--- config.mk ---
export PLATFORM = asap7
export DESIGN_NAME = alu_exec_stage
export DESIGN_NICKNAME = d
export VERILOG_FILES = /design/src/rtl/alu_exec_stage.sv
export SDC_FILE = /design/constraint.sdc
export NUM_CORES = 1
export LEC_CHECK = 0
export BUFFER_PORTS_ARGS = -buffer_cell BUFx2_ASAP7_75t_R
export CORE_MARGIN = 1
export CORE_UTILIZATION = 45
export CORNER = BC
export DETAILED_ROUTE_END_ITERATION = 6
export PLACE_DENSITY = 0.69
export SYNTH_ARGS = -nofsm -noshare
export SYNTH_HDL_FRONTEND = slang
export SYNTH_SLANG_ARGS = --single-unit
--- constraint.sdc ---
# times in ps, capacitances in fF
create_clock -name clk -period 620 [get_ports clk]
set_input_delay 186 -clock clk [delete_from_list [all_inputs] [get_ports clk]]
set_output_delay 186 -clock clk [all_outputs]
set_load 1 [all_outputs]
--- src/rtl/alu_exec_stage.sv ---
// Execute-stage ALU: computes result and flags at the input and registers them.
// A main/skid slot pair on the output absorbs one cycle of downstream stall.
module alu_exec_stage #(
   parameter int DW   = 32,
   parameter int TAGW = 5
) (
   input  logic            clk,
   input  logic            rst_n,
   input  logic            flush,
   input  logic            in_valid,
   output logic            in_ready,
   input  logic [3:0]      alu_ctrl,
   input  logic [DW-1:0]   op_a,
   input  logic [DW-1:0]   op_b,
   input  logic [TAGW-1:0] in_tag,
   output logic            out_valid,
   input  logic            out_ready,
   output logic [DW-1:0]   result,
   output logic            zero,
   output logic            ovf,
   output logic            illegal,
   output logic [TAGW-1:0] out_tag
);

   localparam logic [3:0] C_AND = 4'b0000;
   localparam logic [3:0] C_OR  = 4'b0001;
   localparam logic [3:0] C_ADD = 4'b0010;
   localparam logic [3:0] C_SUB = 4'b0110;
   localparam logic [3:0] C_SLT = 4'b0111;
   localparam logic [3:0] C_NOR = 4'b1111;
   localparam logic [3:0] C_LUI = 4'b1110;

   // Slot payload: {result, zero, ovf, illegal, tag}
   localparam int PW = DW + 3 + TAGW;

   logic [DW-1:0] w_sum;
   logic [DW-1:0] w_diff;
   logic          w_add_ovf;
   logic          w_sub_ovf;
   logic [DW-1:0] w_res;
   logic          w_ovf;
   logic          w_ill;
   logic          w_zero;
   logic [PW-1:0] w_pay;
   logic          w_accept;
   logic          w_drain;

   logic          r_main_valid;
   logic          r_skid_valid;
   logic [PW-1:0] r_main_pay;
   logic [PW-1:0] r_skid_pay;

   assign w_sum     = op_a + op_b;
   assign w_diff    = op_a - op_b;
   assign w_add_ovf = (op_a[DW-1] == op_b[DW-1]) && (w_sum[DW-1] != op_a[DW-1]);
   assign w_sub_ovf = (op_a[DW-1] != op_b[DW-1]) && (w_diff[DW-1] != op_a[DW-1]);

   always_comb begin
      w_res = '0;
      w_ovf = 1'b0;
      w_ill = 1'b0;
      case (alu_ctrl)
         C_AND: w_res = op_a & op_b;
         C_OR:  w_res = op_a | op_b;
         C_ADD: begin
            w_res = w_sum;
            w_ovf = w_add_ovf;
         end
         C_SUB: begin
            w_res = w_diff;
            w_ovf = w_sub_ovf;
         end
         // Sign of the true difference; correct even when the subtract wraps.
         C_SLT: w_res = {{(DW-1){1'b0}}, w_diff[DW-1] ^ w_sub_ovf};
         C_NOR: w_res = ~(op_a | op_b);
         C_LUI: w_res = {op_b[15:0], {(DW-16){1'b0}}};
         default: w_ill = 1'b1;
      endcase
   end

   assign w_zero = (w_res == '0);
   assign w_pay  = {w_res, w_zero, w_ovf, w_ill, in_tag};

   assign in_ready = ~r_skid_valid;
   assign w_accept = in_valid && in_ready;
   assign w_drain  = r_main_valid && out_ready;

   always_ff @(posedge clk or negedge rst_n) begin
      if (!rst_n) begin
         r_main_valid <= 1'b0;
         r_skid_valid <= 1'b0;
         r_main_pay   <= '0;
         r_skid_pay   <= '0;
      end else if (flush) begin
         r_main_valid <= 1'b0;
         r_skid_valid <= 1'b0;
      end else if (!r_main_valid || w_drain) begin
         // Main is free this edge: the older skid entry wins over a new op.
         if (r_skid_valid) begin
            r_main_pay   <= r_skid_pay;
            r_main_valid <= 1'b1;
            r_skid_valid <= 1'b0;
         end else if (w_accept) begin
            r_main_pay   <= w_pay;
            r_main_valid <= 1'b1;
         end else begin
            r_main_valid <= 1'b0;
         end
      end else if (w_accept) begin
         r_skid_pay   <= w_pay;
         r_skid_valid <= 1'b1;
      end
   end

   assign out_valid = r_main_valid;
   assign result    = r_main_pay[PW-1 -: DW];
   assign zero      = r_main_pay[TAGW+2];
   assign ovf       = r_main_pay[TAGW+1];
   assign illegal   = r_main_pay[TAGW];
   assign out_tag   = r_main_pay[TAGW-1:0];

endmodule

==> impl_metrics.xml, run 1 <==
<?xml version="1.0" encoding="UTF-8"?>
<metrics>
  <group name="critical_path">
    <metric name="critical_path_data_required_time" unit="ps">653</metric>
    <metric name="worst_path_largest_cell_delay" unit="ps">31</metric>
    <metric name="crit_path_start_kind" unit="">primary input</metric>
    <metric name="worstPathMaxFanout" unit="">6</metric>
    <metric name="worstSetupEndpointType" unit="">flop</metric>
    <metric name="critical_path.slowest_cell" unit="">AND5x1_ASAP7_75t_R</metric>
    <metric name="cells_along_the_critical_path" unit="">BUFx2, INVx2, AND2x2, FAx1, MAJx2, MAJx2, AO21x2, AO21x1, XNOR2x2, AOI221x1, AND4x1, AND5x1, AND4x1, AND4x1, AND4x1, AO22x2</metric>
    <metric name="cp_data_arrival_time" unit="ps">542</metric>
    <metric name="timing_worst_setup_path_type" unit="">primary input to flop</metric>
    <metric name="critPathMostFrequentCell" unit="">AND4x1_ASAP7_75t_R</metric>
  </group>
  <group name="timing">
    <metric name="finClkSkew" unit="ps">2.885</metric>
    <metric name="hold_viol" unit="">0</metric>
    <metric name="fin_setup_tns" unit="ps">0</metric>
    <metric name="layout_worst_path_cycle_share" unit="%">82.06</metric>
    <metric name="grt_setup_unrepaired" unit="">no</metric>
    <metric name="timing.fmax" unit="GHz">1.966</metric>
    <metric name="total_setup_violations_reported_at_the_end_of_the_flow" unit="">0</metric>
    <metric name="finalCriticalPeriod" unit="ps">508.8</metric>
    <metric name="timing.max_slew.rel_slack" unit="%">29.61</metric>
    <metric name="timing.final.max_slew_violations" unit="">0</metric>
    <metric name="timing_worst_slew_pin_value" unit="ps">225.2</metric>
  </group>
  <group name="cts">
    <metric name="cts_max_level" unit="">3</metric>
    <metric name="post_cts.repair.setup_buffers" unit="">0</metric>
    <metric name="ctsResizeCount" unit="">0</metric>
    <metric name="tritoncts_clock_tree" unit="">done</metric>
    <metric name="tritoncts_num_sinks" unit="">82</metric>
    <metric name="clk_latency" unit="ps">47</metric>
    <metric name="holdBufCountCts" unit="">0</metric>
    <metric name="clock_tree.root_cell" unit="">BUFx4_ASAP7_75t_R</metric>
    <metric name="cts_buffers" unit="">9</metric>
    <metric name="clock_tree.buffer_depth" unit="">2</metric>
    <metric name="clkSlewWorstSetupHoldPaths" unit="ps">17</metric>
  </group>
  <group name="power_and_ir_drop">
    <metric name="power.density_cell_area" unit="nW/um2">4955</metric>
    <metric name="ir_drop" unit="V">0.001712</metric>
    <metric name="static-leakage-power" unit="nW">94.99</metric>
    <metric name="design_power_total" unit="mW">0.7815</metric>
  </group>
  <group name="placement">
    <metric name="hpwl_after_detailed_placement" unit="um">2973</metric>
    <metric name="detailed_place.area" unit="um2">156.0</metric>
    <metric name="io_buffers" unit="">119</metric>
    <metric name="dp_cells" unit="">1490</metric>
    <metric name="place.gp.congestion" unit="">0.6163</metric>
  </group>
  <group name="synthesis">
    <metric name="ys_dominant_reg_cell" unit="">DFFASRHQNx1_ASAP7_75t_R</metric>
    <metric name="synth_cell_type_count" unit="">51</metric>
    <metric name="yosys_warnings" unit="">1</metric>
    <metric name="synth_seq_cells" unit="">82</metric>
    <metric name="netlist.top_cell.by_area" unit="">DFFASRHQNx1_ASAP7_75t_R</metric>
    <metric name="yosys-top-cells-area" unit="">DFFASRHQNx1_ASAP7_75t_R (21%), AO21x1_ASAP7_75t_R (8.4%), XNOR2x2_ASAP7_75t_R (5.6%)</metric>
    <metric name="post-synth-top-area-fraction" unit="%">21.15</metric>
    <metric name="synthArstFlopShare" unit="%">100.0</metric>
    <metric name="synth-seq-area-share" unit="%">21.15</metric>
    <metric name="post_synth.cell_area_avg" unit="um2">0.1181</metric>
    <metric name="synthesis.area" unit="um2">146.9</metric>
    <metric name="postSynthCellCount" unit="">1244</metric>
  </group>
  <group name="grt">
    <metric name="pin_count_of_the_biggest_net_entering_global_routing" unit="">66</metric>
    <metric name="first_global_vias" unit="">10666</metric>
    <metric name="grt_pass1_wl" unit="um">5797</metric>
    <metric name="gr-total-overflow" unit="">0</metric>
    <metric name="gr-usage-all-layers" unit="%">11.09</metric>
  </group>
  <group name="outcome">
    <metric name="outcome" unit="">complete, no violations</metric>
  </group>
  <group name="floorplanning">
    <metric name="rows" unit="">66</metric>
    <metric name="area_of_the_die" unit="um2">402.8</metric>
    <metric name="die_y" unit="um">20.07</metric>
    <metric name="die_x" unit="um">20.07</metric>
    <metric name="number_of_top_level_pins" unit="">120</metric>
    <metric name="initial_core_util" unit="%">45.72</metric>
    <metric name="floorplan.core_area" unit="um2">321.4</metric>
  </group>
  <group name="run">
    <metric name="drv_cap" unit="">0</metric>
  </group>
  <group name="detailed_routing">
    <metric name="avgRoutedWirePerCell" unit="um">2.535</metric>
    <metric name="detail_route.iter0.violations" unit="">326</metric>
    <metric name="drtAntennaViolNets" unit="">0</metric>
    <metric name="firstDrtPassIters" unit="">4</metric>
    <metric name="totalWireLength" unit="um">3817</metric>
    <metric name="detailed_route_via_count" unit="">12314</metric>
    <metric name="via_per_inst" unit="">8.177</metric>
    <metric name="remaining_design_rule_violation_count" unit="">0</metric>
  </group>
  <group name="finish">
    <metric name="drive_gt1_share" unit="%">39.08</metric>
    <metric name="leading_cell_type_in_the_layout_fill_and_taps_excluded" unit="">INVx1_ASAP7_75t_R</metric>
    <metric name="finish.instance_area" unit="um2">157.7</metric>
    <metric name="syn_to_final_growth" unit="%">7.343</metric>
    <metric name="layout.cells.non_filler" unit="">1506</metric>
    <metric name="finish.net_count" unit="">1449</metric>
    <metric name="n_antenna_cell" unit="">0</metric>
    <metric name="final_core_utilization" unit="%">49.07</metric>
    <metric name="mostFrequentLayoutCells" unit="">INVx1_ASAP7_75t_R (142), AO21x1_ASAP7_75t_R (141), BUFx2_ASAP7_75t_R (123), NAND2x1_ASAP7_75t_R (93), AND2x2_ASAP7_75t_R (88)</metric>
  </group>
  <group name="hold_path">
    <metric name="hold_path_class" unit="">flop to flop</metric>
  </group>
</metrics>
-- state kept, by name (all words and copies together), names as in the netlist --
register and count:
r_main_pay 40, r_skid_pay 40, out_valid 1, r_skid_valid 1
-- cells by family after synthesis --
kind of cell               synth area share (%)
AOI/OAI and AO/OA                         33.10
and+or+nand+nor                           21.93
buffers and inverters                     9.942
adders and majority gates                 4.832
xor gates and xnor gates                  9.010
other                                   0.02977
DFF                                       21.15
-- synthesized netlist by cell type, drive strengths merged (26+ instances only) --
cell type  number
AO221          36
AOI21          29
AO32           26
MAJ            51
DFFASRHQN      82
OA211          68
NAND2          94
OA21           63
BUF            96
AO21          144
INV           148
NOR2           48
AND3           38
AND4           28
XNOR2          57
AND2           88
-- critical path: cells and delay by family --
family	cells	cell delay, ps
XOR/XNOR	1	28
AND/OR/NAND/NOR	6	145
adder cells (fa/ha/maj)	3	71
AO/OA/AOI/OAI	4	82
buffers and inverters	2	27
-- per-layer routing --
layer / vias to the layer above / routed length, um / GRT usage (%) / share of wire [%]
M1: 4539 / - / - / -
M7: - / 0 / 0 / 0
M2: 6816 / 1399 / 26.95 / 37
M6: 0 / 0 / 0 / 0
M5: 0 / 102 / 2.107 / 2.7
M3: 869 / 1855 / 22.45 / 49
M4: 90 / 460 / 2.280 / 12
-- final timing paths --
path                                   to     startpoint  slack (ps)  cells after the start
setup / recovery            r_skid_pay[7]        op_a[0]         111                     16
max in group asynchronous   r_skid_pay[2]          rst_n         361                      2
setup reg to reg           r_main_pay[22]   r_skid_valid         320                      5
hold reg to reg             r_main_pay[1]  r_main_pay[1]          40                      1
hold / removal              r_main_pay[1]  r_main_pay[1]          40                      1
min in group asynchronous  r_main_pay[11]          rst_n         160                      1
-- per-stage QoR --
step	hold WS (ps)	setup slack (ps)
after floorplan	37.96	98.00
after global placement	39.09	72.16
after detailed placement	39.42	66.25
after CTS	39.56	115.3
after global routing	41.08	108.4
final	39.57	111.2
-- where the power goes --
part | total, mW | switching [mW] | internal [mW]
logic | 0.406 | 0.208 | 0.199
clock network | 0.130 | 0.0643 | 0.0653
registers | 0.246 | 0.0202 | 0.225
total | 0.781 | 0.292 | 0.489
-- area by class of cell --
class	count	area [um2]
multi-input combinational	917	101.2
tap	132	3.849
sequential	82	31.08
inverter	148	6.692
clock buffer	15	1.677
clock inverter	1	0.07290
tie	82	3.587
timing repair buffer	129	9.550
fill	1739	163.7
No activity file was read; power rests on OpenSTA's default activity.
==> run 2, diff against run 1 <==
--- a/config.mk
+++ b/config.mk
@@ -5,6 +5,7 @@
 export SDC_FILE = /design/constraint.sdc
 export NUM_CORES = 1
 export LEC_CHECK = 0
+export ABC_AREA = 1
 export BUFFER_PORTS_ARGS = -buffer_cell BUFx2_ASAP7_75t_R
 export CORE_MARGIN = 1
 export CORE_UTILIZATION = 45
==> constraint.sdc (replaced) <==
# times in ps, capacitances in fF
create_clock -name clk -period 475 [get_ports clk]
set_input_delay 142.5 -clock clk [delete_from_list [all_inputs] [get_ports clk]]
set_output_delay 142.5 -clock clk [all_outputs]
set_load 1 [all_outputs]
==> run 2 against run 1 <==
Effect of this change:
- final cell count increased by 19%
- clock-buffer cell count decreased by 1
- sequential power increased by 37%
- setup slack got worse by 29 ps
- total power increased by 41%
- combinational power increased by 46%
- largest power group unchanged
- wire length increased by 13%
- first-iteration DRC count decreased by 45%
==> impl_metrics.xml, run 2 <==
<?xml version="1.0" encoding="UTF-8"?>
<metrics>
  <group name="outcome">
    <metric name="outcome" unit="">complete, no violations</metric>
  </group>
  <group name="hold_path">
    <metric name="hp-start" unit="">r_skid_pay[17]</metric>
    <metric name="hold_path_class" unit="">flop to flop</metric>
  </group>
  <group name="placement">
    <metric name="place_worst_setup_slack" unit="ps">35.25</metric>
    <metric name="hpwl_after_detailed_placement" unit="um">3653</metric>
    <metric name="io_buffers" unit="">119</metric>
    <metric name="place.gp.congestion" unit="">0.6359</metric>
    <metric name="detailed_place.area" unit="um2">178.0</metric>
  </group>
  <group name="synthesis">
    <metric name="post_synth.cell_area_avg" unit="um2">0.1116</metric>
    <metric name="synth_cell_type_count" unit="">38</metric>
    <metric name="synthArstFlopShare" unit="%">100.0</metric>
    <metric name="ys_dominant_reg_cell" unit="">DFFASRHQNx1_ASAP7_75t_R</metric>
    <metric name="yosys_warnings" unit="">1</metric>
    <metric name="postSynthCellCount" unit="">1488</metric>
    <metric name="synth-seq-area-share" unit="%">18.71</metric>
    <metric name="synth_seq_cells" unit="">82</metric>
    <metric name="netlist.top_cell.by_area" unit="">DFFASRHQNx1_ASAP7_75t_R</metric>
    <metric name="post-synth-top-area-fraction" unit="%">18.71</metric>
    <metric name="synthesis.area" unit="um2">166.1</metric>
    <metric name="synth.top_cells.by_count" unit="">INVx1_ASAP7_75t_R (207), NAND2x1_ASAP7_75t_R (171), NOR2x1_ASAP7_75t_R (167)</metric>
    <metric name="yosys.cell_count.top_type" unit="">INVx1_ASAP7_75t_R</metric>
    <metric name="yosys-top-cells-area" unit="">DFFASRHQNx1_ASAP7_75t_R (19%), OAI21x1_ASAP7_75t_R (11%), AOI21x1_ASAP7_75t_R (11%)</metric>
  </group>
  <group name="critical_path">
    <metric name="ff2ff_setup_slack" unit="ps">219</metric>
    <metric name="critical-path-top-delay-family" unit="">simple AND/OR/NAND/NOR gates</metric>
    <metric name="critPathBufInv" unit="">3</metric>
    <metric name="worstPathMaxFanout" unit="">6</metric>
    <metric name="crit_path_start_kind" unit="">primary input</metric>
    <metric name="cp_data_arrival_time" unit="ps">431</metric>
    <metric name="worstSetupEndpointType" unit="">flop</metric>
    <metric name="worst_path_largest_cell_delay" unit="ps">26</metric>
    <metric name="critical_path.slowest_cell" unit="">XOR2x2_ASAP7_75t_R</metric>
    <metric name="critical_path_data_required_time" unit="ps">514</metric>
    <metric name="r2r-start" unit="">r_skid_valid</metric>
    <metric name="cells_along_the_critical_path" unit="">BUFx2, NAND2x1, INVx1, FAx1, INVx1, NAND2x2, AOI21x1, NAND3x1, NAND2x1, AOI21x1, XOR2x2, AOI21x1, NAND2x1, NOR2x1, NAND3x2, NOR2x2, NAND2x1, AOI21x1</metric>
    <metric name="setup.worst_path.start" unit="">op_b[0]</metric>
    <metric name="timing_worst_setup_path_type" unit="">primary input to flop</metric>
  </group>
  <group name="cts">
    <metric name="clkSlewWorstSetupHoldPaths" unit="ps">17</metric>
    <metric name="cts_max_level" unit="">3</metric>
    <metric name="tritoncts_clock_tree" unit="">done</metric>
    <metric name="clock_tree.root_cell" unit="">BUFx4_ASAP7_75t_R</metric>
    <metric name="clock_tree.buffer_depth" unit="">2</metric>
    <metric name="cts_buffers" unit="">9</metric>
    <metric name="tritoncts_num_sinks" unit="">82</metric>
    <metric name="holdBufCountCts" unit="">0</metric>
    <metric name="clk_latency" unit="ps">48</metric>
    <metric name="post_cts.repair.setup_buffers" unit="">0</metric>
    <metric name="ctsResizeCount" unit="">0</metric>
  </group>
  <group name="grt">
    <metric name="pin_count_of_the_biggest_net_entering_global_routing" unit="">60</metric>
    <metric name="first_global_vias" unit="">11763</metric>
    <metric name="gr-total-overflow" unit="">0</metric>
    <metric name="gr-usage-all-layers" unit="%">11.43</metric>
    <metric name="grt_pass1_wl" unit="um">6458</metric>
  </group>
  <group name="timing">
    <metric name="grt_setup_unrepaired" unit="">no</metric>
    <metric name="timing.fmax" unit="GHz">2.547</metric>
    <metric name="finClkSkew" unit="ps">2.398</metric>
    <metric name="layout_worst_path_cycle_share" unit="%">82.65</metric>
    <metric name="fin_setup_tns" unit="ps">0</metric>
    <metric name="timing.final.max_slew_violations" unit="">0</metric>
    <metric name="final_critical_path_setup_slack" unit="ps">82.42</metric>
    <metric name="hold_viol" unit="">0</metric>
    <metric name="finalCriticalPeriod" unit="ps">392.6</metric>
    <metric name="total_setup_violations_reported_at_the_end_of_the_flow" unit="">0</metric>
    <metric name="timing_worst_slew_pin_value" unit="ps">192.7</metric>
    <metric name="timing.max_slew.rel_slack" unit="%">39.78</metric>
    <metric name="finalHoldWorstSlack" unit="ps">37.82</metric>
  </group>
  <group name="floorplanning">
    <metric name="rows" unit="">70</metric>
    <metric name="initial_core_util" unit="%">45.85</metric>
    <metric name="number_of_top_level_pins" unit="">120</metric>
    <metric name="die_y" unit="um">21.21</metric>
    <metric name="floorplan.core_area" unit="um2">362.3</metric>
    <metric name="area_of_the_die" unit="um2">449.9</metric>
    <metric name="die_x" unit="um">21.21</metric>
  </group>
  <group name="finish">
    <metric name="leading_cell_type_in_the_layout_fill_and_taps_excluded" unit="">INVx1_ASAP7_75t_R</metric>
    <metric name="ff_latch_area" unit="um2">31.08</metric>
    <metric name="n_antenna_cell" unit="">0</metric>
    <metric name="mostFrequentLayoutCells" unit="">INVx1_ASAP7_75t_R (207), NAND2x1_ASAP7_75t_R (171), NOR2x1_ASAP7_75t_R (167), OAI21x1_ASAP7_75t_R (161), AOI21x1_ASAP7_75t_R (156)</metric>
    <metric name="largestRegisters" unit="">r_main_pay x40, r_skid_pay x40</metric>
    <metric name="fillCellCount" unit="">2005</metric>
    <metric name="drive_gt1_share" unit="%">24.88</metric>
    <metric name="finish.instance_area" unit="um2">179.7</metric>
    <metric name="finish.net_count" unit="">1732</metric>
    <metric name="syn_to_final_growth" unit="%">8.207</metric>
    <metric name="multi_input_gate_area" unit="um2">119.0</metric>
  </group>
  <group name="detailed_routing">
    <metric name="detail_route.iter0.violations" unit="">178</metric>
    <metric name="m4RoutedLength" unit="um">521</metric>
    <metric name="remaining_design_rule_violation_count" unit="">0</metric>
    <metric name="firstDrtPassIters" unit="">4</metric>
    <metric name="route.layer.m2.wl" unit="um">1593</metric>
    <metric name="dr_wl_m3" unit="um">2120</metric>
    <metric name="avgRoutedWirePerCell" unit="um">2.402</metric>
    <metric name="via_per_inst" unit="">7.455</metric>
    <metric name="totalWireLength" unit="um">4314</metric>
    <metric name="drtAntennaViolNets" unit="">0</metric>
    <metric name="detailed_route_via_count" unit="">13390</metric>
  </group>
  <group name="power_and_ir_drop">
    <metric name="static-leakage-power" unit="nW">100.9</metric>
    <metric name="design_power_total" unit="mW">1.100</metric>
    <metric name="power.density_cell_area" unit="nW/um2">6121</metric>
    <metric name="ir_drop" unit="V">0.002043</metric>
  </group>
  <group name="run">
    <metric name="drv_cap" unit="">0</metric>
  </group>
</metrics>
==> run 2: metrics by stage <==
step                std cells  util (%)
detailed placement       1781     49.12
finish                   1796     49.61
global placement         1781     49.12
floorplan                1569         -
CTS                      1796     49.61
global route             1796     49.61
==> run 2: cells by family after synthesis <==
| logic type | share of synthesized area (%) |
|---|---|
| other | 0.02633 |
| xor gates and xnor gates | 5.732 |
| adders and majority gates | 0.6407 |
| AOI/OAI and AO/OA | 35.51 |
| and+or+nand+nor | 29.72 |
| buffers and inverters | 9.655 |
| DFF | 18.71 |
==> run 2: layout make-up <==
cell class | instances | area share [%]
inverters | 226 | 5.678
repair buffers | 134 | 5.589
multi-input cells | 1117 | 66.18
flip-flops and latches | 82 | 17.29
well taps | 140 | 2.271
clock buffers | 14 | 0.9409
clock inverters | 1 | 0.04867
tie cells | 82 | 1.995
==> run 2: worst paths after layout <==
| check | end | cells after the start |
|---|---|---|
| worst max register to register | r_main_pay[22] | 9 |
| worst max-delay path | r_skid_pay[7] | 18 |
| max in group asynchronous | r_skid_pay[28] | 2 |
| worst min register to register | r_skid_pay[17] | 1 |
| min in group asynchronous | r_main_pay[10] | 1 |
| worst min-delay path | r_skid_pay[17] | 1 |
==> run 2: report_power, final <==
group	switching, mW	total [mW]	internal [mW]	leakage [nW]
Sequential	0.0421	0.336	0.294	9.32
Combinational	0.359	0.592	0.233	90.2
Clock	0.0856	0.172	0.0868	1.40
==> run 2: layer usage <==
layer	track usage, %	part of all wire (%)	vias to the layer above
M3	23.65	49	923
M4	2.291	12	76
M6	0	0	0
M2	27.69	37	7332
M7	0	0	-
M1	-	-	5059
M5	1.616	1.8	0
==> run 3, diff against run 2 <==
--- a/config.mk
+++ b/config.mk
@@ -5,13 +5,13 @@
 export SDC_FILE = /design/constraint.sdc
 export NUM_CORES = 1
 export LEC_CHECK = 0
-export ABC_AREA = 1
+export ABC_AREA = 0
 export BUFFER_PORTS_ARGS = -buffer_cell BUFx2_ASAP7_75t_R
 export CORE_MARGIN = 1
 export CORE_UTILIZATION = 45
 export CORNER = BC
 export DETAILED_ROUTE_END_ITERATION = 6
-export PLACE_DENSITY = 0.69
+export PLACE_DENSITY = 0.72
 export SYNTH_ARGS = -nofsm -noshare
 export SYNTH_HDL_FRONTEND = slang
 export SYNTH_SLANG_ARGS = --single-unit
==> constraint.sdc (replaced) <==
# times in ps, capacitances in fF
create_clock -name clk -period 325 [get_ports clk]
set_input_delay 97.5 -clock clk [delete_from_list [all_inputs] [get_ports clk]]
set_output_delay 97.5 -clock clk [all_outputs]
set_load 1 [all_outputs]
==> run 3 against run 2 <==
Effect of this change:
- total power is 55% higher
- setup slack got worse by 130 ps
- the run now ends with setup timing unresolved
- combinational power grew 64%
- die area fell by 10%
- largest power group unchanged
- sequential share of layout area down 0.98 points
- critical path depth is 2 lower
==> impl_metrics.xml, run 3 (synthesis gave the netlist of run 1 again) <==
<?xml version="1.0" encoding="UTF-8"?>
<metrics>
  <group name="timing">
    <metric name="final_critical_path_setup_slack" unit="ps">-50.55</metric>
    <metric name="fin_setup_tns" unit="ps">-499.6</metric>
    <metric name="timing.max_slew.rel_slack" unit="%">53.03</metric>
    <metric name="timing_worst_slew_pin_value" unit="ps">150.3</metric>
    <metric name="finalCriticalPeriod" unit="ps">375.6</metric>
    <metric name="total_setup_violations_reported_at_the_end_of_the_flow" unit="">26</metric>
    <metric name="grt_setup_unrepaired" unit="">yes</metric>
    <metric name="layout_worst_path_cycle_share" unit="%">115.6</metric>
    <metric name="timing.fmax" unit="GHz">2.663</metric>
    <metric name="hold_viol" unit="">0</metric>
    <metric name="finClkSkew" unit="ps">2.434</metric>
    <metric name="timing.final.max_slew_violations" unit="">0</metric>
    <metric name="finalHoldWorstSlack" unit="ps">39.26</metric>
  </group>
  <group name="floorplanning">
    <metric name="die_x" unit="um">20.07</metric>
    <metric name="area_of_the_die" unit="um2">402.8</metric>
    <metric name="initial_core_util" unit="%">45.72</metric>
    <metric name="number_of_top_level_pins" unit="">120</metric>
    <metric name="rows" unit="">66</metric>
    <metric name="die_y" unit="um">20.07</metric>
    <metric name="floorplan.core_area" unit="um2">321.4</metric>
  </group>
  <group name="placement">
    <metric name="io_buffers" unit="">119</metric>
    <metric name="place_worst_setup_slack" unit="ps">-113.9</metric>
    <metric name="place.gp.congestion" unit="">0.6173</metric>
    <metric name="hpwl_after_detailed_placement" unit="um">3368</metric>
    <metric name="dp_cells" unit="">1795</metric>
  </group>
  <group name="run">
    <metric name="drv_cap" unit="">0</metric>
  </group>
  <group name="grt">
    <metric name="gr-usage-all-layers" unit="%">11.99</metric>
    <metric name="grt_pass1_wl" unit="um">6269</metric>
    <metric name="gr-total-overflow" unit="">0</metric>
    <metric name="pin_count_of_the_biggest_net_entering_global_routing" unit="">63</metric>
    <metric name="first_global_vias" unit="">12264</metric>
  </group>
  <group name="critical_path">
    <metric name="worstPathMaxFanout" unit="">5</metric>
    <metric name="r2r-start" unit="">r_skid_valid</metric>
    <metric name="crit_path_start_kind" unit="">primary input</metric>
    <metric name="cp_data_arrival_time" unit="ps">410</metric>
    <metric name="worstSetupEndpointType" unit="">flop</metric>
    <metric name="critical_path_data_required_time" unit="ps">359</metric>
    <metric name="setup.worst_path.start" unit="">op_a[0]</metric>
    <metric name="timing_worst_setup_path_type" unit="">primary input to flop</metric>
  </group>
  <group name="detailed_routing">
    <metric name="firstDrtPassIters" unit="">4</metric>
    <metric name="totalWireLength" unit="um">4081</metric>
    <metric name="detailed_route_via_count" unit="">13681</metric>
    <metric name="drtAntennaViolNets" unit="">0</metric>
    <metric name="avgRoutedWirePerCell" unit="um">2.220</metric>
    <metric name="via_per_inst" unit="">7.443</metric>
    <metric name="remaining_design_rule_violation_count" unit="">0</metric>
    <metric name="detail_route.iter0.violations" unit="">361</metric>
  </group>
  <group name="cts">
    <metric name="clock_tree.root_cell" unit="">BUFx4_ASAP7_75t_R</metric>
    <metric name="holdBufCountCts" unit="">0</metric>
    <metric name="tritoncts_num_sinks" unit="">82</metric>
    <metric name="cts_max_level" unit="">3</metric>
    <metric name="clk_latency" unit="ps">47</metric>
    <metric name="tritoncts_clock_tree" unit="">done</metric>
    <metric name="cts_buffers" unit="">9</metric>
    <metric name="clkSlewWorstSetupHoldPaths" unit="ps">17</metric>
    <metric name="clock_tree.buffer_depth" unit="">2</metric>
  </group>
  <group name="power_and_ir_drop">
    <metric name="power.density_cell_area" unit="nW/um2">8971</metric>
    <metric name="static-leakage-power" unit="nW">124.1</metric>
    <metric name="ir_drop" unit="V">0.003214</metric>
  </group>
  <group name="outcome">
    <metric name="failed_checks" unit="">setup timing</metric>
    <metric name="outcome" unit="">finished, violations left</metric>
  </group>
  <group name="finish">
    <metric name="largestRegisters" unit="">r_main_pay x40, r_skid_pay x40</metric>
    <metric name="drive_gt1_share" unit="%">51.52</metric>
    <metric name="mostFrequentLayoutCells" unit="">BUFx3_ASAP7_75t_R (318), INVx1_ASAP7_75t_R (142), AO21x1_ASAP7_75t_R (136), BUFx2_ASAP7_75t_R (100), NAND2x1_ASAP7_75t_R (93)</metric>
    <metric name="leading_cell_type_in_the_layout_fill_and_taps_excluded" unit="">BUFx3_ASAP7_75t_R</metric>
    <metric name="layout.cells.non_filler" unit="">1838</metric>
    <metric name="n_antenna_cell" unit="">0</metric>
    <metric name="finish.net_count" unit="">1781</metric>
    <metric name="syn_to_final_growth" unit="%">29.68</metric>
  </group>
  <group name="hold_path">
    <metric name="hp-start" unit="">r_main_pay[0]</metric>
    <metric name="hold_path_class" unit="">flop to flop</metric>
  </group>
</metrics>
[run 3: cell types whose count changed in the layout (fill, tap and decap cells not counted), moves of 26 or more]
cell,before,now
BUFx3_ASAP7_75t_R,14,318
OAI21x1_ASAP7_75t_R,161,7
AOI21x1_ASAP7_75t_R,156,29
NOR2x1_ASAP7_75t_R,167,47
NAND2x1_ASAP7_75t_R,171,93
INVx1_ASAP7_75t_R,207,142
OA211x2_ASAP7_75t_R,5,68
MAJx2_ASAP7_75t_R,5,51
BUFx6f_ASAP7_75t_R,1,36
AO221x1_ASAP7_75t_R,2,35
XNOR2x2_ASAP7_75t_R,21,51
OA21x2_ASAP7_75t_R,34,63
AND4x1_ASAP7_75t_R,0,26
[run 3: what timing repair did]
| action | CTS | global route |
|---|---|---|
| endpoints found under the setup margin | 32 | 31 |
| hold endpoints to repair | 0 | 0 |
| pin swaps | 65 | 30 |
| setup buffers | 21 | 9 |
| gates cloned | 1 | 0 |
| gates resized for setup | 56 | 4 |
[run 3: worst paths after layout]
kind	end	slack, ps	cells past startpoint
setup / recovery	r_skid_pay[7]	-51	16
hold / removal	r_main_pay[0]	39	1
setup reg to reg	r_main_pay[22]	110	4
hold reg to reg	r_main_pay[0]	39	1
max in group asynchronous	r_skid_pay[38]	181	2
min in group asynchronous	r_main_pay[12]	67	1
[run 3: per-stage QoR]
| stage | utilization [%] | instance area, um2 | total power, mW |
|---|---|---|---|
| finish | 59.29 | 190.5 | 1.709 |
| global route | 59.29 | 190.5 | 1.759 |
| CTS | 59.01 | 189.7 | 1.699 |
| detailed placement | 57.34 | 184.3 | 1.412 |
| global placement | 57.34 | 184.3 | 1.402 |
| floorplan | - | 152.8 | 1.129 |
[run 3: metal layers]
metal	routed length, um	track usage (%)	part of all wire [%]
M2	1396	28.32	34
M5	109	2.418	2.7
M6	3	0	0.074
M7	0	0	0
M4	556	2.030	14
M3	2014	25.17	49
[run 3: report_power, final]
part	internal [mW]	switching, mW
Sequential	0.430	0.0389
Clock	0.140	0.131
Combinational	0.534	0.437
[run 3: cell type report]
class | instances | area (um2)
clock buffer | 13 | 1.735
tie | 82 | 3.587
fill | 1732 | 130.9
multi-input combinational | 917 | 101.7
timing repair buffer | 461 | 41.61
tap | 132 | 3.849
inverter | 148 | 6.721
clock inverter | 3 | 0.2187
sequential | 82 | 31.08
[run 3: worst max-delay path: stages]
cell	delay, ps
BUFx12f_ASAP7_75t_R	10
INVx4_ASAP7_75t_R	4
AND2x4_ASAP7_75t_R	14
FAx1_ASAP7_75t_R	15
MAJx2_ASAP7_75t_R	24
MAJx2_ASAP7_75t_R	21
AO21x2_ASAP7_75t_R	22
AO221x2_ASAP7_75t_R	32
NAND2x1_ASAP7_75t_R	9
AO32x1_ASAP7_75t_R	18
OA211x2_ASAP7_75t_R	21
AND5x1_ASAP7_75t_R	31
AND4x1_ASAP7_75t_R	23
AND4x1_ASAP7_75t_R	23
AND4x1_ASAP7_75t_R	23
AO22x2_ASAP7_75t_R	16
